$ cat config.mk
export PLATFORM = ihp-sg13g2
export DESIGN_NAME = bus_master_if_flat
export DESIGN_NICKNAME = d
export VERILOG_FILES = /design/src/rtl/bus_master_if_if.sv /design/src/rtl/bus_master_if.sv /design/src/flat_wrapper.sv
export SDC_FILE = /design/constraint.sdc
export NUM_CORES = 1
export LEC_CHECK = 0
export BUFFER_PORTS_ARGS = -buffer_cell sg13g2_buf_1
export CORE_ASPECT_RATIO = 0.7
export CORE_MARGIN = 18
export CORE_UTILIZATION = 45
export CTS_CLUSTER_DIAMETER = 40
export DETAILED_ROUTE_END_ITERATION = 6
export GPL_TIMING_DRIVEN = 0
export PLACE_DENSITY = 0.78
export SLEW_MARGIN = 10
export SYNTH_ARGS = -nofsm -noshare
export SYNTH_HDL_FRONTEND = slang
export SYNTH_SLANG_ARGS = --single-unit
$ cat constraint.sdc
create_clock -name clk_i -period 1.05 [get_ports clk_i]
set_input_delay 0.0525 -clock clk_i [delete_from_list [all_inputs] [get_ports clk_i]]
set_output_delay 0.0525 -clock clk_i [all_outputs]
set_load 0.05 [all_outputs]
$ cat src/rtl/bus_master_if_if.sv
// Core-side and shared-bus signals of the bus master, bundled with modports
// for the master itself and for whatever environment drives it.
interface bus_master_if_if #(
  parameter int ADDR_WIDTH     = 30,
  parameter int DATA_BUS_WIDTH = 32
);
  logic                      req_i;
  logic                      rw_i;
  logic [ADDR_WIDTH-1:0]     addr_i;
  logic [DATA_BUS_WIDTH-1:0] wr_data_i;
  logic                      ready_o;
  logic                      done_o;
  logic                      err_o;
  logic [DATA_BUS_WIDTH-1:0] rd_data_o;

  logic                      bus_req_o;
  logic                      bus_grnt_i;
  logic                      bus_as_o;
  logic                      bus_rw_o;
  logic [ADDR_WIDTH-1:0]     bus_addr_o;
  logic [DATA_BUS_WIDTH-1:0] bus_wr_data_o;
  logic [DATA_BUS_WIDTH-1:0] bus_rd_data_i;
  logic                      bus_rdy_i;

  modport master (
    input  req_i, rw_i, addr_i, wr_data_i,
    input  bus_grnt_i, bus_rd_data_i, bus_rdy_i,
    output ready_o, done_o, err_o, rd_data_o,
    output bus_req_o, bus_as_o, bus_rw_o, bus_addr_o, bus_wr_data_o
  );

  modport slave (
    output req_i, rw_i, addr_i, wr_data_i,
    output bus_grnt_i, bus_rd_data_i, bus_rdy_i,
    input  ready_o, done_o, err_o, rd_data_o,
    input  bus_req_o, bus_as_o, bus_rw_o, bus_addr_o, bus_wr_data_o
  );
endinterface

$ cat src/rtl/bus_master_if.sv
// Single-word bus master: takes one core access, arbitrates for the shared bus,
// runs the strobe/ready handshake and aborts on a slave timeout.
module bus_master_if #(
  parameter int ADDR_WIDTH     = 30,
  parameter int DATA_BUS_WIDTH = 32,
  parameter int TIMEOUT_CYCLES = 255
) (
  input logic             clk_i,
  input logic             rst_i,
  bus_master_if_if.master bif
);

  // A one-bit counter is kept even when the timeout is disabled so the width is never zero.
  localparam int CNT_W = (TIMEOUT_CYCLES > 0) ? $clog2(TIMEOUT_CYCLES + 1) : 1;
  localparam logic [CNT_W-1:0] CNT_LAST =
    (TIMEOUT_CYCLES > 0) ? CNT_W'(TIMEOUT_CYCLES - 1) : '0;

  typedef enum logic [1:0] {
    IDLE,
    REQ,
    ACCESS
  } state_e;

  state_e                    state_q,       state_d;
  logic [CNT_W-1:0]          cnt_q,         cnt_d;
  logic                      bus_req_q,     bus_req_d;
  logic                      bus_as_q,      bus_as_d;
  logic                      bus_rw_q,      bus_rw_d;
  logic [ADDR_WIDTH-1:0]     bus_addr_q,    bus_addr_d;
  logic [DATA_BUS_WIDTH-1:0] bus_wr_data_q, bus_wr_data_d;
  logic [DATA_BUS_WIDTH-1:0] rd_data_q,     rd_data_d;
  logic                      done_q,        done_d;
  logic                      err_q,         err_d;
  logic                      timeout_hit;

  always_ff @(posedge clk_i) begin
    if (rst_i) begin
      state_q       <= IDLE;
      cnt_q         <= '0;
      bus_req_q     <= 1'b0;
      bus_as_q      <= 1'b0;
      bus_rw_q      <= 1'b0;
      bus_addr_q    <= '0;
      bus_wr_data_q <= '0;
      rd_data_q     <= '0;
      done_q        <= 1'b0;
      err_q         <= 1'b0;
    end else begin
      state_q       <= state_d;
      cnt_q         <= cnt_d;
      bus_req_q     <= bus_req_d;
      bus_as_q      <= bus_as_d;
      bus_rw_q      <= bus_rw_d;
      bus_addr_q    <= bus_addr_d;
      bus_wr_data_q <= bus_wr_data_d;
      rd_data_q     <= rd_data_d;
      done_q        <= done_d;
      err_q         <= err_d;
    end
  end

  always_comb begin
    state_d       = state_q;
    cnt_d         = cnt_q;
    bus_req_d     = bus_req_q;
    bus_as_d      = bus_as_q;
    bus_rw_d      = bus_rw_q;
    bus_addr_d    = bus_addr_q;
    bus_wr_data_d = bus_wr_data_q;
    rd_data_d     = rd_data_q;
    done_d        = 1'b0;
    err_d         = 1'b0;
    timeout_hit   = (TIMEOUT_CYCLES != 0) && (cnt_q == CNT_LAST);

    unique case (state_q)
      IDLE: begin
        if (bif.req_i) begin
          bus_rw_d      = bif.rw_i;
          bus_addr_d    = bif.addr_i;
          bus_wr_data_d = bif.wr_data_i;
          bus_req_d     = 1'b1;
          state_d       = REQ;
        end
      end

      REQ: begin
        if (bif.bus_grnt_i) begin
          bus_as_d = 1'b1;
          cnt_d    = '0;
          state_d  = ACCESS;
        end
      end

      ACCESS: begin
        // Ready takes priority over a timeout landing in the same cycle.
        if (bif.bus_rdy_i) begin
          if (bus_rw_q) begin
            rd_data_d = bif.bus_rd_data_i;
          end
          done_d    = 1'b1;
          bus_req_d = 1'b0;
          bus_as_d  = 1'b0;
          state_d   = IDLE;
        end else if (timeout_hit) begin
          rd_data_d = '0;
          done_d    = 1'b1;
          err_d     = 1'b1;
          bus_req_d = 1'b0;
          bus_as_d  = 1'b0;
          state_d   = IDLE;
        end else if (TIMEOUT_CYCLES != 0) begin
          cnt_d = cnt_q + CNT_W'(1);
        end
      end

      default: begin
        state_d = IDLE;
      end
    endcase
  end

  assign bif.ready_o       = (state_q == IDLE);
  assign bif.done_o        = done_q;
  assign bif.err_o         = err_q;
  assign bif.rd_data_o     = rd_data_q;
  assign bif.bus_req_o     = bus_req_q;
  assign bif.bus_as_o      = bus_as_q;
  assign bif.bus_rw_o      = bus_rw_q;
  assign bif.bus_addr_o    = bus_addr_q;
  assign bif.bus_wr_data_o = bus_wr_data_q;

endmodule

$ cat src/flat_wrapper.sv
// flat-port wrapper written by rule: the top's interface ports become plain ports
module bus_master_if_flat 
#(
  parameter int ADDR_WIDTH     = 30,
  parameter int DATA_BUS_WIDTH = 32,
  parameter int TIMEOUT_CYCLES = 255
)
  (clk_i, rst_i, bif_req_i, bif_rw_i, bif_addr_i, bif_wr_data_i, bif_bus_grnt_i, bif_bus_rd_data_i, bif_bus_rdy_i, bif_ready_o, bif_done_o, bif_err_o, bif_rd_data_o, bif_bus_req_o, bif_bus_as_o, bif_bus_rw_o, bif_bus_addr_o, bif_bus_wr_data_o);
  bus_master_if_if #(.ADDR_WIDTH(ADDR_WIDTH), .DATA_BUS_WIDTH(DATA_BUS_WIDTH)) bif_i ();
  input logic clk_i;
  input logic rst_i;
  input wire logic [$bits(bif_i.req_i)-1:0] bif_req_i;
  input wire logic [$bits(bif_i.rw_i)-1:0] bif_rw_i;
  input wire logic [$bits(bif_i.addr_i)-1:0] bif_addr_i;
  input wire logic [$bits(bif_i.wr_data_i)-1:0] bif_wr_data_i;
  input wire logic [$bits(bif_i.bus_grnt_i)-1:0] bif_bus_grnt_i;
  input wire logic [$bits(bif_i.bus_rd_data_i)-1:0] bif_bus_rd_data_i;
  input wire logic [$bits(bif_i.bus_rdy_i)-1:0] bif_bus_rdy_i;
  output wire logic [$bits(bif_i.ready_o)-1:0] bif_ready_o;
  output wire logic [$bits(bif_i.done_o)-1:0] bif_done_o;
  output wire logic [$bits(bif_i.err_o)-1:0] bif_err_o;
  output wire logic [$bits(bif_i.rd_data_o)-1:0] bif_rd_data_o;
  output wire logic [$bits(bif_i.bus_req_o)-1:0] bif_bus_req_o;
  output wire logic [$bits(bif_i.bus_as_o)-1:0] bif_bus_as_o;
  output wire logic [$bits(bif_i.bus_rw_o)-1:0] bif_bus_rw_o;
  output wire logic [$bits(bif_i.bus_addr_o)-1:0] bif_bus_addr_o;
  output wire logic [$bits(bif_i.bus_wr_data_o)-1:0] bif_bus_wr_data_o;
  assign bif_i.req_i = bif_req_i;
  assign bif_i.rw_i = bif_rw_i;
  assign bif_i.addr_i = bif_addr_i;
  assign bif_i.wr_data_i = bif_wr_data_i;
  assign bif_i.bus_grnt_i = bif_bus_grnt_i;
  assign bif_i.bus_rd_data_i = bif_bus_rd_data_i;
  assign bif_i.bus_rdy_i = bif_bus_rdy_i;
  assign bif_ready_o = bif_i.ready_o;
  assign bif_done_o = bif_i.done_o;
  assign bif_err_o = bif_i.err_o;
  assign bif_rd_data_o = bif_i.rd_data_o;
  assign bif_bus_req_o = bif_i.bus_req_o;
  assign bif_bus_as_o = bif_i.bus_as_o;
  assign bif_bus_rw_o = bif_i.bus_rw_o;
  assign bif_bus_addr_o = bif_i.bus_addr_o;
  assign bif_bus_wr_data_o = bif_i.bus_wr_data_o;
  bus_master_if #(.ADDR_WIDTH(ADDR_WIDTH), .DATA_BUS_WIDTH(DATA_BUS_WIDTH), .TIMEOUT_CYCLES(TIMEOUT_CYCLES)) u_core (.clk_i(clk_i), .rst_i(rst_i), .bif(bif_i));
endmodule
## Word level (Yosys, flattened, before mapping)

Index checks and enable logic that the tools add are counted.

| storage, ports and cells | value |
|---|---|
| register bits | 109 |
| bits in latches | 0 |
| RAM bits | 0 |
| ROM bits | 0 |
| memories kept | 0 |

| cells by class | value |
|---|---|
| $add $sub $neg | 1 |
| multiply operators | 0 |
| divide/modulo/power cells | 0 |
| order comparisons | 0 |
| equality and inequality tests | 9 |
| shifts and indexed selects | 0 |
| multiplexer cells | 20 |
| bitwise operators | 1 |
| reduce and logical (&&, ||, !) cells | 12 |

Operators with widths:

| cell | count |
|---|---|
| two-way mux 32 bit | 3 |
| two-way mux 8 bit | 3 |
| one-hot mux 8 bit (2 select lines) | 1 |
| AND reduction 3 bit | 4 |
| adder 8 x 1 -> 8 bit (second input constant) | 1 |
| equality test 8 bit (second input constant) | 1 |
| two-way mux 2 bit | 4 |
| inequality test 2 bit (second input constant) | 4 |
| two-way mux 1 bit | 6 |
| one-hot mux 2 bit (3 select lines) | 1 |
| nonzero test 2 bit | 3 |
| one-hot mux 1 bit (2 select lines) | 2 |
| AND reduction 4 bit | 1 |
| inequality test 3 x 2 -> 1 bit (second input constant) | 1 |
| OR reduction 3 bit | 1 |
| equality test 2 x 1 -> 1 bit (second input constant) | 1 |
| equality test 2 bit (second input constant) | 1 |
| logical NOT 2 bit | 1 |
| inequality test 2 x 1 -> 1 bit (second input constant) | 1 |
| AND reduction 2 bit | 1 |
| OR reduction 2 bit | 1 |
| inverter 1 bit | 1 |

## Logic depth before layout (Yosys ltp)

Gate-level depths: netlist of run 1.

| logic depth | value |
|---|---|
| depth in word-level cells | 4 |
| mapped depth | 7 |
| gate-level depth less buffers | 5 |

## Worst setup path after synthesis of run 1

OpenSTA, ideal clock, no wires.

| timing path | value |
|---|---|
| path kind | reg2reg |
| start | register u_core.state_q[1] |
| end | register u_core.bus_addr_q[1], in the netlist u_core.bif.bus_addr_o[1] |
| setup time | 126 ps |
| arrival time | 1121 ps |
| data required time | 924 ps |
| setup slack | -197 ps |
| stages on the path, launching flop included | 7 |
| buffers on the path | 2 |
| cells stage by stage | dfrbpq_1 nor2_1 and2_1 buf_2 buf_1 nand2_1 a21oi_1 |

| between the ends | value |
|---|---|
| longest elaborated chain between the ends | 2 |

Ends and longest elaborated chain:

| item | RTL line | source |
|---|---|---|
| start: declaration | bus_master_if.sv:24 | `state_e state_q, state_d;` |
| start signal: assignment | bus_master_if.sv:49 | `state_q <= state_d;` |
| logical NOT 2 bit | n/a |  |
| net bif_ready_o | flat_wrapper.sv:19 | `output wire logic [$bits(bif_i.ready_o)-1:0] bif_ready_o;` |
| AND reduction 2 bit (no line) | n/a |  |
| end signal: assignment | bus_master_if.sv:54 | `bus_addr_q <= bus_addr_d;` |
| end: declaration | bus_master_if.sv:29 | `logic [ADDR_WIDTH-1:0] bus_addr_q, bus_addr_d;` |

The timed path passes the listed nets, and every way through them passes these cells.
A chain may end at the register's enable or synchronous reset.

## Final worst setup path of run 1

| timing path | value |
|---|---|
| start | register u_core.cnt_q[2] |
| end | register u_core.rd_data_q[14], in the netlist u_core.bif.rd_data_o[14] |

| between the ends | value |
|---|---|
| longest elaborated chain between the ends | 3 |

Ends and longest elaborated chain:

| item | RTL line | source |
|---|---|---|
| start: declaration | bus_master_if.sv:25 | `logic [CNT_W-1:0] cnt_q, cnt_d;` |
| start signal: assignment | bus_master_if.sv:50 | `cnt_q <= cnt_d;` |
| equality test 8 bit | bus_master_if.sv:73 | `timeout_hit = (TIMEOUT_CYCLES != 0) && (cnt_q == CNT_LAST);` |
| nonzero test 2 bit (no line) | n/a |  |
| AND reduction 3 bit (no line) | n/a |  |
| end signal: assignment | bus_master_if.sv:56 | `rd_data_q <= rd_data_d;` |
| end: declaration | bus_master_if.sv:31 | `logic [DATA_BUS_WIDTH-1:0] rd_data_q, rd_data_d;` |

Every way passes these cells.

==> reports/qor.yml, run 1 <==
outcome:
  status: "finished with violations"
  failed_checks: "max-fanout violations, negative setup slack"
global_routing:
  grt-ovfl-total: 0
  grt_pass1_vias: 5108
  grt_start_max_net_pins: 17
  grt_pass1_wl_mm: 37.7
  grt_usage: 0.113
  grt_antenna_before_repair: 0
floorplanning:
  fp-row-count: 29
  die_h_um: 150
  start_util: 0.470
  fp.coreArea_mm2: 0.0178
  n_tap_cell: 0
  ios: 200
  die_x_um: 199
  design.die.area_mm2: 0.0299
hold_path:
  min-delay-start: "bif_req_i"
  min_path_type: "in2reg"
layout:
  fillers: 553
  synthToLayoutAreaGrowth_pct: 80.1
  final_util: 0.846
  drive_gt1_frac: 0.204
  num_antenna_cells: 0
  finalNetCount: 1051
sta:
  tightest_slew_ns: 0.284
  relSlewSlack: 0.887
  period_needed_ns: 1.28
  fmax_mhz: 780
  drv_fanout: 1
  hold_ws_ns: 0.0483
  finalClockSkew_ns: 0.00945
  hold_viol_final: 0
  setup_viol: 86
  finalWorstSetupSlack_ns: -0.232
  maxSlewViolCount: 0
  period_share: 1.22
  rsz0062_at_grt: "yes"
routing:
  avgViaCountPerCell: 5.75
  wl_mm: 30.3
  metal4_wirelength_mm: 2.11
  first_iter_violations: 466
  wl_per_cell_um: 31.9
  metal2_length_mm: 17.0
  drc: 0
  dr_total_vias: 5475
  firstDrtPassIters: 4
  detail-route-antenna-nets: 0
  wl_metal3_mm: 11.2
flow_run:
  max_cap_violations: 0
clock_network:
  cts-root-buf: "buf_8"
  cts_buffers: 17
  clkLatencyLatePin_ns: 0.30
  cts_tree: "done"
  clk_pin_slew_worst_paths_ns: 0.03
  h-tree-depth: 4
  cts_buffer_depth: 2
  cts.sinks: 109
power_and_ir_drop:
  power_frac_comb: 0.142
  switchingPower_uw: 2130
  p_seq_frac: 0.536
  powerDensity_mw_per_mm2: 727
  p_int_uw: 8850
  netSwitchingFraction: 0.194
  p_clk_frac: 0.322
  p_leak_uw: 0.339
  ir_drop_mv: 16.0
setup_path:
  crit_start: "u_core.cnt_q[2]"
  cp_data_required_time_ns: 1.23
  start_kind: "flip-flop"
  crit_fanout: 8
  worst-setup-path-type: "reg2reg"
  crit_path_end_kind: "flip-flop"
  worst_ep_arrival_time_ns: 1.46
  timing.rr.start: "u_core.cnt_q[2]"
placement:
  place_congestion: 0.568
  io_buffers: 199
  dp_hpwl_mm: 17.4
yosys:
  synth_area_leaders: "dfrbpq_1 (64%), nand2_1 (12%), a21oi_1 (7.4%), a22oi_1 (4.1%), nor2_1 (4.0%)"
  netlist.area_leader.share: 0.637
  yosysWarnings: 1
  ys_ff_latch: 109
  synth_largest_area_cell: "dfrbpq_1"
  ys_seq_area_frac: 0.637
  syn_area_mm2: 0.00838
  syn_area_per_cell_um2: 17.9
  ys_types: 28
  netlist_instances: 468
  ys.flop_type: "dfrbpq_1"
[what timing repair did]
action                                 in CTS  in global routing
endpoints found under the hold margin      96                  0
setup endpoints to repair                 102                 95
hold buffers                               96                  0
pin swaps                                  41                 64
resized for setup                          62                183
setup buffers                              21                 13
[layout by cell type (no fill, tap or decap)]
cell type,instances
nor4_2,1
a21oi_1,23
nor3_1,2
or3_1,1
and4_1,1
nand3b_1,4
mux2_1,1
inv_1,8
nor2_2,5
or2_1,1
dfrbpq_1,103
o21ai_1,14
nor2_1,41
buf_1,242
buf_2,11
nand2b_1,2
nand2b_2,1
nand4_1,2
and2_2,1
nor3_2,2
nand2_2,63
tiehi,109
nand2_1,71
nor2b_1,3
dfrbpq_2,6
buf_16,43
a21oi_2,46
buf_8,13
a22oi_1,32
or4_1,1
nand3_1,1
dlygate4sd3_1,96
buf_4,2
[logic make-up after synthesis]
kind of cell	after synthesis	synth area share
flip-flops	109	0.637
buffers and inverters	39	0.0401
AO/OA/AOI/OAI	115	0.132
other	1	0.000866
AND/OR/NAND/NOR	203	0.188
multiplexers	1	0.00217
[power groups by stage]
stage	Sequential (µW)	Clock, µW	Combinational [µW]
global route	5890	3700	1640
floorplan	6160	0	260
CTS	5870	3500	1090
detailed placement	5920	0	809
global placement	5910	0	756
finish	5890	3530	1560
[metal layers]
metal   vias to the layer above  track usage  share of wire
Metal1                     2520            -              -
Metal2                     2639        0.311           0.56
Metal3                      314        0.152           0.37
Metal4                        2      0.00898          0.070
Metal5                        -            0        0.00063
[through the flow]
step / setup WS (ns) / instances / setup TNS [ns] / cell area [µm²] / power [µW]
floorplan: -0.00699 / 576 / -0.407 / 9170 / 6420
global placement: -0.143 / 775 / -5.38 / 10600 / 6670
detailed placement: -0.371 / 807 / -23.95 / 10800 / 6730
CTS: -0.131 / 943 / -3.73 / 13600 / 10500
global route: -0.288 / 952 / -12.68 / 15100 / 11200
finish: -0.232 / 952 / -7.11 / 15100 / 11000
[area by class of cell]
cell class | count | area (µm²) | share of cell area
tie cells | 109 | 791 | 0.0524
clock inverters | 3 | 16.3 | 0.00108
inverters | 5 | 27.2 | 0.00180
clock buffers | 17 | 749 | 0.0496
multi-input cells | 319 | 3200 | 0.212
flip-flops and latches | 109 | 5350 | 0.354
repair buffers | 358 | 4230 | 0.280
plain buffers | 32 | 729 | 0.0483
[final timing paths]
path,to,cells past startpoint,slack [ns]
setup / recovery,u_core.bif.rd_data_o[14],8,-0.23
hold / removal,u_core.state_q[0],4,0.05
setup reg to reg,u_core.bif.rd_data_o[14],8,-0.23
hold reg to reg,u_core.bif.bus_addr_o[17],2,0.30
[critical path, cell delays in order, from the launching register on]
cell,delay [ns]
dfrbpq_2,0.20
nand4_1,0.19
nor4_2,0.20
o21ai_1,0.10
buf_4,0.11
buf_8,0.09
buf_16,0.08
a22oi_1,0.11
nor2_1,0.09
[synthesized netlist by cell type, drive strengths merged, types with 3 or more instances]
cell      n
nand2   134
dfrbpq  109
a21oi    69
nor2     46
buf      34
a22oi    32
o21ai    14
inv       5
nand3b    4
nor3      4
nand2b    3
nor2b     3
[flip-flops by register name, indices dropped and copies added, names as in the netlist]
register and cells:
u_core.bif.bus_wr_data_o 32, u_core.bif.rd_data_o 32, u_core.bif.bus_addr_o 30, u_core.cnt_q 8, u_core.state_q 2, u_core.bif.bus_as_o 1, u_core.bif.bus_req_o 1, u_core.bif.bus_rw_o 1
u_core.bif.done_o 1, u_core.bif.err_o 1
Power figures use the tool's default switching activity.
==> inputs of run 2 (changes only) <==
--- a/config.mk
+++ b/config.mk
@@ -11,8 +11,8 @@
 export CORE_UTILIZATION = 45
 export CTS_CLUSTER_DIAMETER = 40
 export DETAILED_ROUTE_END_ITERATION = 6
-export GPL_TIMING_DRIVEN = 0
-export PLACE_DENSITY = 0.78
+export PLACE_DENSITY = 0.88
+export SETUP_SLACK_MARGIN = 0.05
 export SLEW_MARGIN = 10
 export SYNTH_ARGS = -nofsm -noshare
 export SYNTH_HDL_FRONTEND = slang
==> run 2 against run 1 <==
The run still ends with max-fanout violations, negative setup slack unresolved; via count shrank 6.1%; worst setup slack better by 0.13 ns; die area did not move; largest cell class unchanged; combinational power shrank 29%; sequential cell count is the same; design area is 11% lower; clock skew decreased by 0.0048 ns; hold slack got worse by 0.015 ns; critical endpoint is now u_core.bif.rd_data_o[18]; power shrank 3.3%; non-clock buffer count decreased by 18; count of clock-buffer cells in the layout is 11 higher; clock power up 3%.
==> reports/qor.yml, run 2 (same netlist as run 1, synthesis figures left out) <==
flow_run:
  max_cap_violations: 0  # unchanged
floorplanning:
  ios: 200  # unchanged
  design.die.area_mm2: 0.0299  # unchanged
  fp.coreArea_mm2: 0.0178  # unchanged
  die_x_um: 199  # unchanged
  die_h_um: 150  # unchanged
  n_tap_cell: 0  # unchanged
  fp-row-count: 29  # unchanged
  start_util: 0.470  # unchanged
power_and_ir_drop:
  p_int_uw: 8670  # was 8850 µW
  power_frac_comb: 0.104  # was 0.142
  p_leak_uw: 0.379  # was 0.339 µW
  powerDensity_mw_per_mm2: 786  # was 727 mW/mm²
  p_total_uw: 10600  # was 11,000 µW
  ir_drop_mv: 9.49  # was 16.0 mV
  switchingPower_uw: 1950  # was 2130 µW
  p_clk_frac: 0.342  # was 0.322
  p_seq_frac: 0.554  # was 0.536
  netSwitchingFraction: 0.184  # was 0.194
clock_network:
  clkLatencyLatePin_ns: 0.30  # about the same
  h-tree-depth: 4  # unchanged
  cts_buffer_depth: 2  # unchanged
  cts_tree: "done"  # unchanged
  cts_buffers: 17  # unchanged
  cts-root-buf: "buf_8"  # unchanged
  clk_pin_slew_worst_paths_ns: 0.03  # about the same
  cts.sinks: 109  # unchanged
routing:
  firstDrtPassIters: 5  # was 4
  wl_mm: 25.6  # was 30.3 mm
  dr_total_vias: 5143  # was 5,475
  detail-route-antenna-nets: 0  # unchanged
  wl_per_cell_um: 27.1  # was 31.9 µm
  first_iter_violations: 354  # was 466
  avgViaCountPerCell: 5.44  # was 5.75
  drc: 0  # unchanged
global_routing:
  grt_start_max_net_pins: 17  # unchanged
  grt-ovfl-total: 0  # unchanged
  grt_pass1_wl_mm: 38.3  # was 37.7 mm
  grt_antenna_before_repair: 0  # unchanged
  grt_pass1_vias: 5132  # was 5,108
  grt_usage: 0.115  # was 0.113
placement:
  place_congestion: 0.600  # was 0.568
  place_ws_ns: -0.0657  # was -0.371 ns
  io_buffers: 199  # unchanged
  dp.cells: 806  # was 807
  dp_hpwl_mm: 16.4  # was 17.4 mm
setup_path:
  r2r-end: "u_core.bif.rd_data_o[18]"  # was u_core.bif.rd_data_o[14]
  crit_fanout: 8  # unchanged
  start_kind: "flip-flop"  # unchanged
  timing.rr.start: "u_core.cnt_q[1]"  # was u_core.cnt_q[2]
  critical_path.top_delay_family: "simple AND/OR/NAND/NOR gates"  # unchanged
  cp.depth: 8  # unchanged
  crit_path_end_kind: "flip-flop"  # unchanged
  crit_buf_inv: 3  # unchanged
  critPathMaxStageDelay_ns: 0.19  # was 0.20 ns
  r2r_slack_ns: -0.1  # was -0.23 ns
  worstRegToRegCells: 8  # unchanged
  worst_ep_arrival_time_ns: 1.32  # was 1.46 ns
  worst-setup-path-type: "reg2reg"  # unchanged
  cp_data_required_time_ns: 1.22  # was 1.23 ns
  crit_chain: "nand4_1 -> buf_1 -> nor4_2 -> o21ai_1 -> buf_4 -> buf_2 -> a22oi_1 -> nor2_1"  # was nand4_1 -> nor4_2 -> o21ai_1 -> buf_4 -> buf_8 -> buf_16 -> a22oi_1 -> nor2_1
  slowest_stage: "dfrbpq_2"  # unchanged
hold_path:
  min-delay-start: "bif_bus_rd_data_i[15]"  # was bif_req_i
  holdPathStages: 3  # was 4
  min_path_type: "in2reg"  # unchanged
  worstHoldEndpoint: "u_core.bif.rd_data_o[15]"  # was u_core.state_q[0]
outcome:
  status: "finished with violations"  # unchanged
  failed_checks: "max-fanout violations, negative setup slack"  # unchanged
sta:
  maxSlewViolCount: 0  # unchanged
  setup_viol: 39  # was 86
  period_needed_ns: 1.15  # was 1.28 ns
  finalClockSkew_ns: 0.00469  # was 0.00945 ns
  fmax_mhz: 870  # was 780 MHz
  hold_viol_final: 0  # unchanged
  tightest_slew_ns: 0.262  # was 0.284 ns
  drv_fanout: 1  # unchanged
  rsz0062_at_grt: "yes"  # unchanged
  finalWorstSetupSlack_ns: -0.0994  # was -0.232 ns
  relSlewSlack: 0.895  # was 0.887
  period_share: 1.09  # was 1.22
layout:
  final_util: 0.757  # was 0.846
  synthToLayoutAreaGrowth_pct: 61.2  # was 80.1%
  finalNetCount: 1033  # was 1,051
  fin_cells: 945  # was 952
  most-common-layout-cells: "buf_1 (254), nand2_1 (132), tiehi (109)"  # was buf_1 (242), tiehi (109), dfrbpq_1 (103)
  num_antenna_cells: 0  # unchanged
  mostFrequentLayoutCell: "buf_1"  # unchanged
  drive_gt1_frac: 0.0730  # was 0.204
run 2: metal layers:
| layer | track usage | wire [µm] | vias up |
|---|---|---|---|
| Metal5 | 0 | 0 | - |
| Metal4 | 0.00502 | 1320 | 0 |
| Metal3 | 0.166 | 10700 | 245 |
| Metal2 | 0.307 | 13600 | 2406 |
| Metal1 | - | - | 2492 |
run 2: how the worst max path moves through the flow:
stage | end | slack, ns | startpoint
final | u_core.bif.rd_data_o[18] | -0.1 | u_core.cnt_q[1]
after global routing | u_core.bif.rd_data_o[28] | -0.19 | u_core.cnt_q[1]
after CTS | u_core.bif.rd_data_o[9] | -0.04 | u_core.cnt_q[3]
after detailed placement | u_core.cnt_q[7] | -0.07 | u_core.cnt_q[3]
after global placement | u_core.cnt_q[2] | -0.004 | u_core.cnt_q[3]
after floorplan | u_core.cnt_q[2] | 0.05 | u_core.cnt_q[2]
run 2: cell type report:
class                   count  area, µm²
inverters                   5       27.2
clock inverters             3       16.3
multi-input cells         319       2740
fillers                   743       4330
clock buffers              28        829
flip-flops and latches    109       5350
repair buffers            372       3750
tie cells                 109        791
run 2: worst reg2reg max path, stage by stage (launching register included):
cell      delay (ns)
dfrbpq_2        0.19
nand4_1         0.14
buf_1           0.10
nor4_2          0.12
o21ai_1         0.09
buf_4           0.11
buf_2           0.11
a22oi_1         0.10
nor2_1          0.07
run 2: what timing repair did:
action / 4_1_cts / 5_1_grt
pin swaps: 26 / 11
setup endpoints to repair: 43 / 83
resized for setup: 5 / 23
hold buffers: 96 / 0
hold endpoints to repair: 96 / 0
setup buffers: 8 / 6
run 2: per-stage QoR:
| stage | area [µm²] | hold slack (ns) | setup TNS, ns |
|---|---|---|---|
| final | 13500 | 0.0330 | -2.13 |
| after global routing | 13500 | 0.0332 | -6.10 |
| after CTS | 13400 | 0.00688 | -0.496 |
| after detailed placement | 10900 | 0.218 | -0.331 |
| after global placement | 10900 | 0.218 | -0.00860 |
| after floorplan | 9220 | 0.158 | 0 |
run 2: power by group through the flow:
stage                     Sequential, µW  Clock, µW  Combinational (µW)
after CTS                           5870       3640                1030
after global routing                5890       3820                1190
after detailed placement            5930          0                 804
final                               5880       3630                1110
after floorplan                     6160          0                 275
after global placement              5920          0                 791
==> inputs of run 3 (changes only) <==
--- a/config.mk
+++ b/config.mk
@@ -6,9 +6,11 @@
 export NUM_CORES = 1
 export LEC_CHECK = 0
 export BUFFER_PORTS_ARGS = -buffer_cell sg13g2_buf_1
+export CELL_PAD_IN_SITES_DETAIL_PLACEMENT = 0
+export CELL_PAD_IN_SITES_GLOBAL_PLACEMENT = 1
 export CORE_ASPECT_RATIO = 0.7
 export CORE_MARGIN = 18
-export CORE_UTILIZATION = 45
+export CORE_UTILIZATION = 35
 export CTS_CLUSTER_DIAMETER = 40
 export DETAILED_ROUTE_END_ITERATION = 6
 export PLACE_DENSITY = 0.88
==> constraint.sdc (replaced) <==
create_clock -name clk_i -period 0.96 [get_ports clk_i]
set_input_delay 0.048 -clock clk_i [delete_from_list [all_inputs] [get_ports clk_i]]
set_output_delay 0.048 -clock clk_i [all_outputs]
set_load 0.05 [all_outputs]
==> run 3 against run 2 <==
The run still ends with max-fanout violations, negative setup slack unresolved; critical path depth down 1; critical path type unchanged; largest power group unchanged; die area up 22%; sequential share of layout area down 4.2 points; sequential power up 9.4%; critical endpoint is now u_core.bif.rd_data_o[9]; clock power up 9.9%; highest routed layer unchanged; global-route usage down 2.9 points; non-clock buffer count up 21; first-iteration DRC count down 51%.
==> reports/qor.yml, run 3 (same netlist as run 1, synthesis figures left out) <==
clock_network:
  cts_tree: "done"  # unchanged
  cts-root-buf: "buf_8"  # unchanged
  clkLatencyLatePin_ns: 0.30  # about the same
  cts_buffers: 17  # unchanged
  cts_buffer_depth: 2  # unchanged
  cts.sinks: 109  # unchanged
  clk_pin_slew_worst_paths_ns: 0.03  # about the same
  h-tree-depth: 4  # unchanged
sta:
  relSlewSlack: 0.888  # was 0.895
  setup_viol: 56  # was 39
  tightest_slew_ns: 0.280  # was 0.262 ns
  finalWorstSetupSlack_ns: -0.173  # was -0.0994 ns
  drv_fanout: 1  # unchanged
  maxSlewViolCount: 0  # unchanged
  hold_ws_ns: 0.0219  # was 0.0330 ns
  rsz0062_at_grt: "yes"  # unchanged
  hold_viol_final: 0  # unchanged
  period_share: 1.18  # was 1.09
  period_needed_ns: 1.13  # was 1.15 ns
  finalClockSkew_ns: 0.00570  # was 0.00469 ns
  fmax_mhz: 883  # was 870 MHz
flow_run:
  max_cap_violations: 0  # unchanged
power_and_ir_drop:
  p_total_uw: 12100  # was 10,600 µW
  powerDensity_mw_per_mm2: 797  # was 786 mW/mm²
  p_leak_uw: 0.677  # was 0.379 µW
  ir_drop_mv: 17.6  # was 9.49 mV
outcome:
  failed_checks: "max-fanout violations, negative setup slack"  # unchanged
  status: "finished with violations"  # unchanged
setup_path:
  timing.rr.start: "u_core.cnt_q[3]"  # was u_core.cnt_q[1]
  r2r_slack_ns: -0.17  # was -0.1 ns
  start_kind: "flip-flop"  # unchanged
  worst-setup-path-type: "reg2reg"  # unchanged
  crit_path_end_kind: "flip-flop"  # unchanged
  crit_path_end: "u_core.bif.rd_data_o[9]"  # was u_core.bif.rd_data_o[18]
  cp_data_required_time_ns: 1.13  # was 1.22 ns
  r2r-end: "u_core.bif.rd_data_o[9]"  # was u_core.bif.rd_data_o[18]
  worstRegToRegCells: 7  # was 8
  worst_ep_arrival_time_ns: 1.30  # was 1.32 ns
  crit_start: "u_core.cnt_q[3]"  # was u_core.cnt_q[1]
  crit_fanout: 6  # was 8
floorplanning:
  fp-row-count: 34  # was 29
  start_util: 0.354  # was 0.470
  ios: 200  # unchanged
  fp.coreArea_mm2: 0.0237  # was 0.0178 mm²
  n_tap_cell: 0  # unchanged
  die_x_um: 221  # was 199 µm
  design.die.area_mm2: 0.0366  # was 0.0299 mm²
  die_h_um: 165  # was 150 µm
global_routing:
  grt_pass1_wl_mm: 35.8  # was 38.3 mm
  grt-ovfl-total: 0  # unchanged
  grt_start_max_net_pins: 17  # unchanged
  grt_usage: 0.0863  # was 0.115
  grt_antenna_before_repair: 0  # unchanged
  grt_pass1_vias: 5184  # was 5,132
routing:
  wl_per_cell_um: 25.1  # was 27.1 µm
  detail-route-antenna-nets: 0  # unchanged
  metal4_wirelength_um: 640  # was 1.32 mm
  wl_metal3_mm: 10.3  # was 10.7 mm
  metal2_length_mm: 13.3  # was 13.6 mm
  wl_mm: 24.3  # was 25.6 mm
  firstDrtPassIters: 6  # was 5
  avgViaCountPerCell: 5.05  # was 5.44
  first_iter_violations: 174  # was 354
  dr_total_vias: 4888  # was 5,143
  drc: 0  # unchanged
placement:
  io_buffers: 199  # unchanged
  dp_hpwl_mm: 16.8  # was 16.4 mm
  placed_cell_area_mm2: 0.0114  # was 0.0109 mm²
  place_congestion: 0.573  # was 0.600
layout:
  mostFrequentLayoutCell: "buf_1"  # unchanged
  drive_gt1_frac: 0.245  # was 0.0730
  finalNetCount: 1054  # was 1,033
  most-common-layout-cells: "buf_1 (254), tiehi (109), dfrbpq_1 (103)"  # was buf_1 (254), nand2_1 (132), tiehi (109)
  fin_area_mm2: 0.0151  # was 0.0135 mm²
  synthToLayoutAreaGrowth_pct: 80.6  # was 61.2%
  num_antenna_cells: 0  # unchanged
hold_path:
  min_path_type: "in2reg"  # unchanged
run 3: changes by cell type in the layout (fill, tap and decap cells not counted), sizes merged:
cell / change
dlygate4sd3: -1
buf: +23
run 3: cell type report:
class                   count  area [µm²]
fillers                  1123        8550
flip-flops and latches    109        5350
repair buffers            393        4750
multi-input cells         319        3370
clock buffers              29         836
tie cells                 109         791
inverters                   5        27.2
clock inverters             3        16.3
run 3: worst max-delay path: stages (launching register included):
cell,delay [ns]
dfrbpq_2,0.18
nand4_1,0.18
nor4_2,0.17
o21ai_1,0.12
buf_4,0.13
buf_8,0.09
a22oi_1,0.08
nor2_2,0.05
run 3: timing repair:
| action | in CTS | in global routing |
|---|---|---|
| resized for setup | 77 | 100 |
| endpoints found under the setup margin | 102 | 109 |
| setup buffers | 6 | 7 |
| hold buffers | 95 | 0 |
| gates cloned | 0 | 0 |
| pin swaps | 45 | 45 |
| hold endpoints to repair | 95 | 0 |
run 3: how the worst min path moves through the flow:
stage	from	to	slack [ns]	cells past startpoint
2_1_floorplan	bif_addr_i[10]	u_core.bif.bus_addr_o[10]	0.15	2
6_report	bif_req_i	u_core.state_q[0]	0.02	4
4_1_cts	bif_req_i	u_core.state_q[0]	0.01	4
3_3_place_gp	bif_wr_data_i[29]	u_core.bif.bus_wr_data_o[29]	0.21	3
5_1_grt	bif_bus_grnt_i	u_core.state_q[0]	0.02	3
3_5_place_dp	bif_addr_i[0]	u_core.bif.bus_addr_o[0]	0.22	3
run 3: per-stage QoR:
| step | std cells | TNS (ns) | util | worst slack, ns |
|---|---|---|---|---|
| floorplan | 576 | -0.720 | - | -0.0159 |
| global placement | 828 | -3.17 | 0.480 | -0.0906 |
| detailed placement | 828 | -5.20 | 0.480 | -0.140 |
| CTS | 961 | -5.07 | 0.607 | -0.160 |
| global route | 967 | -11.71 | 0.639 | -0.246 |
| finish | 967 | -5.99 | 0.639 | -0.173 |
run 3: power by group:
part | switching (µW) | internal, µW | total (µW)
clock network | 1350 | 2640 | 3990
logic | 847 | 786 | 1630
registers | 68.0 | 6370 | 6430
run 3: routing by layer:
| metal | up-vias | share of wire | GRT usage |
|---|---|---|---|
| Metal1 | 2529 | - | - |
| Metal2 | 2270 | 0.55 | 0.218 |
| Metal3 | 89 | 0.42 | 0.135 |
| Metal4 | 0 | 0.026 | 0.00236 |
| Metal5 | - | 0 | 0 |
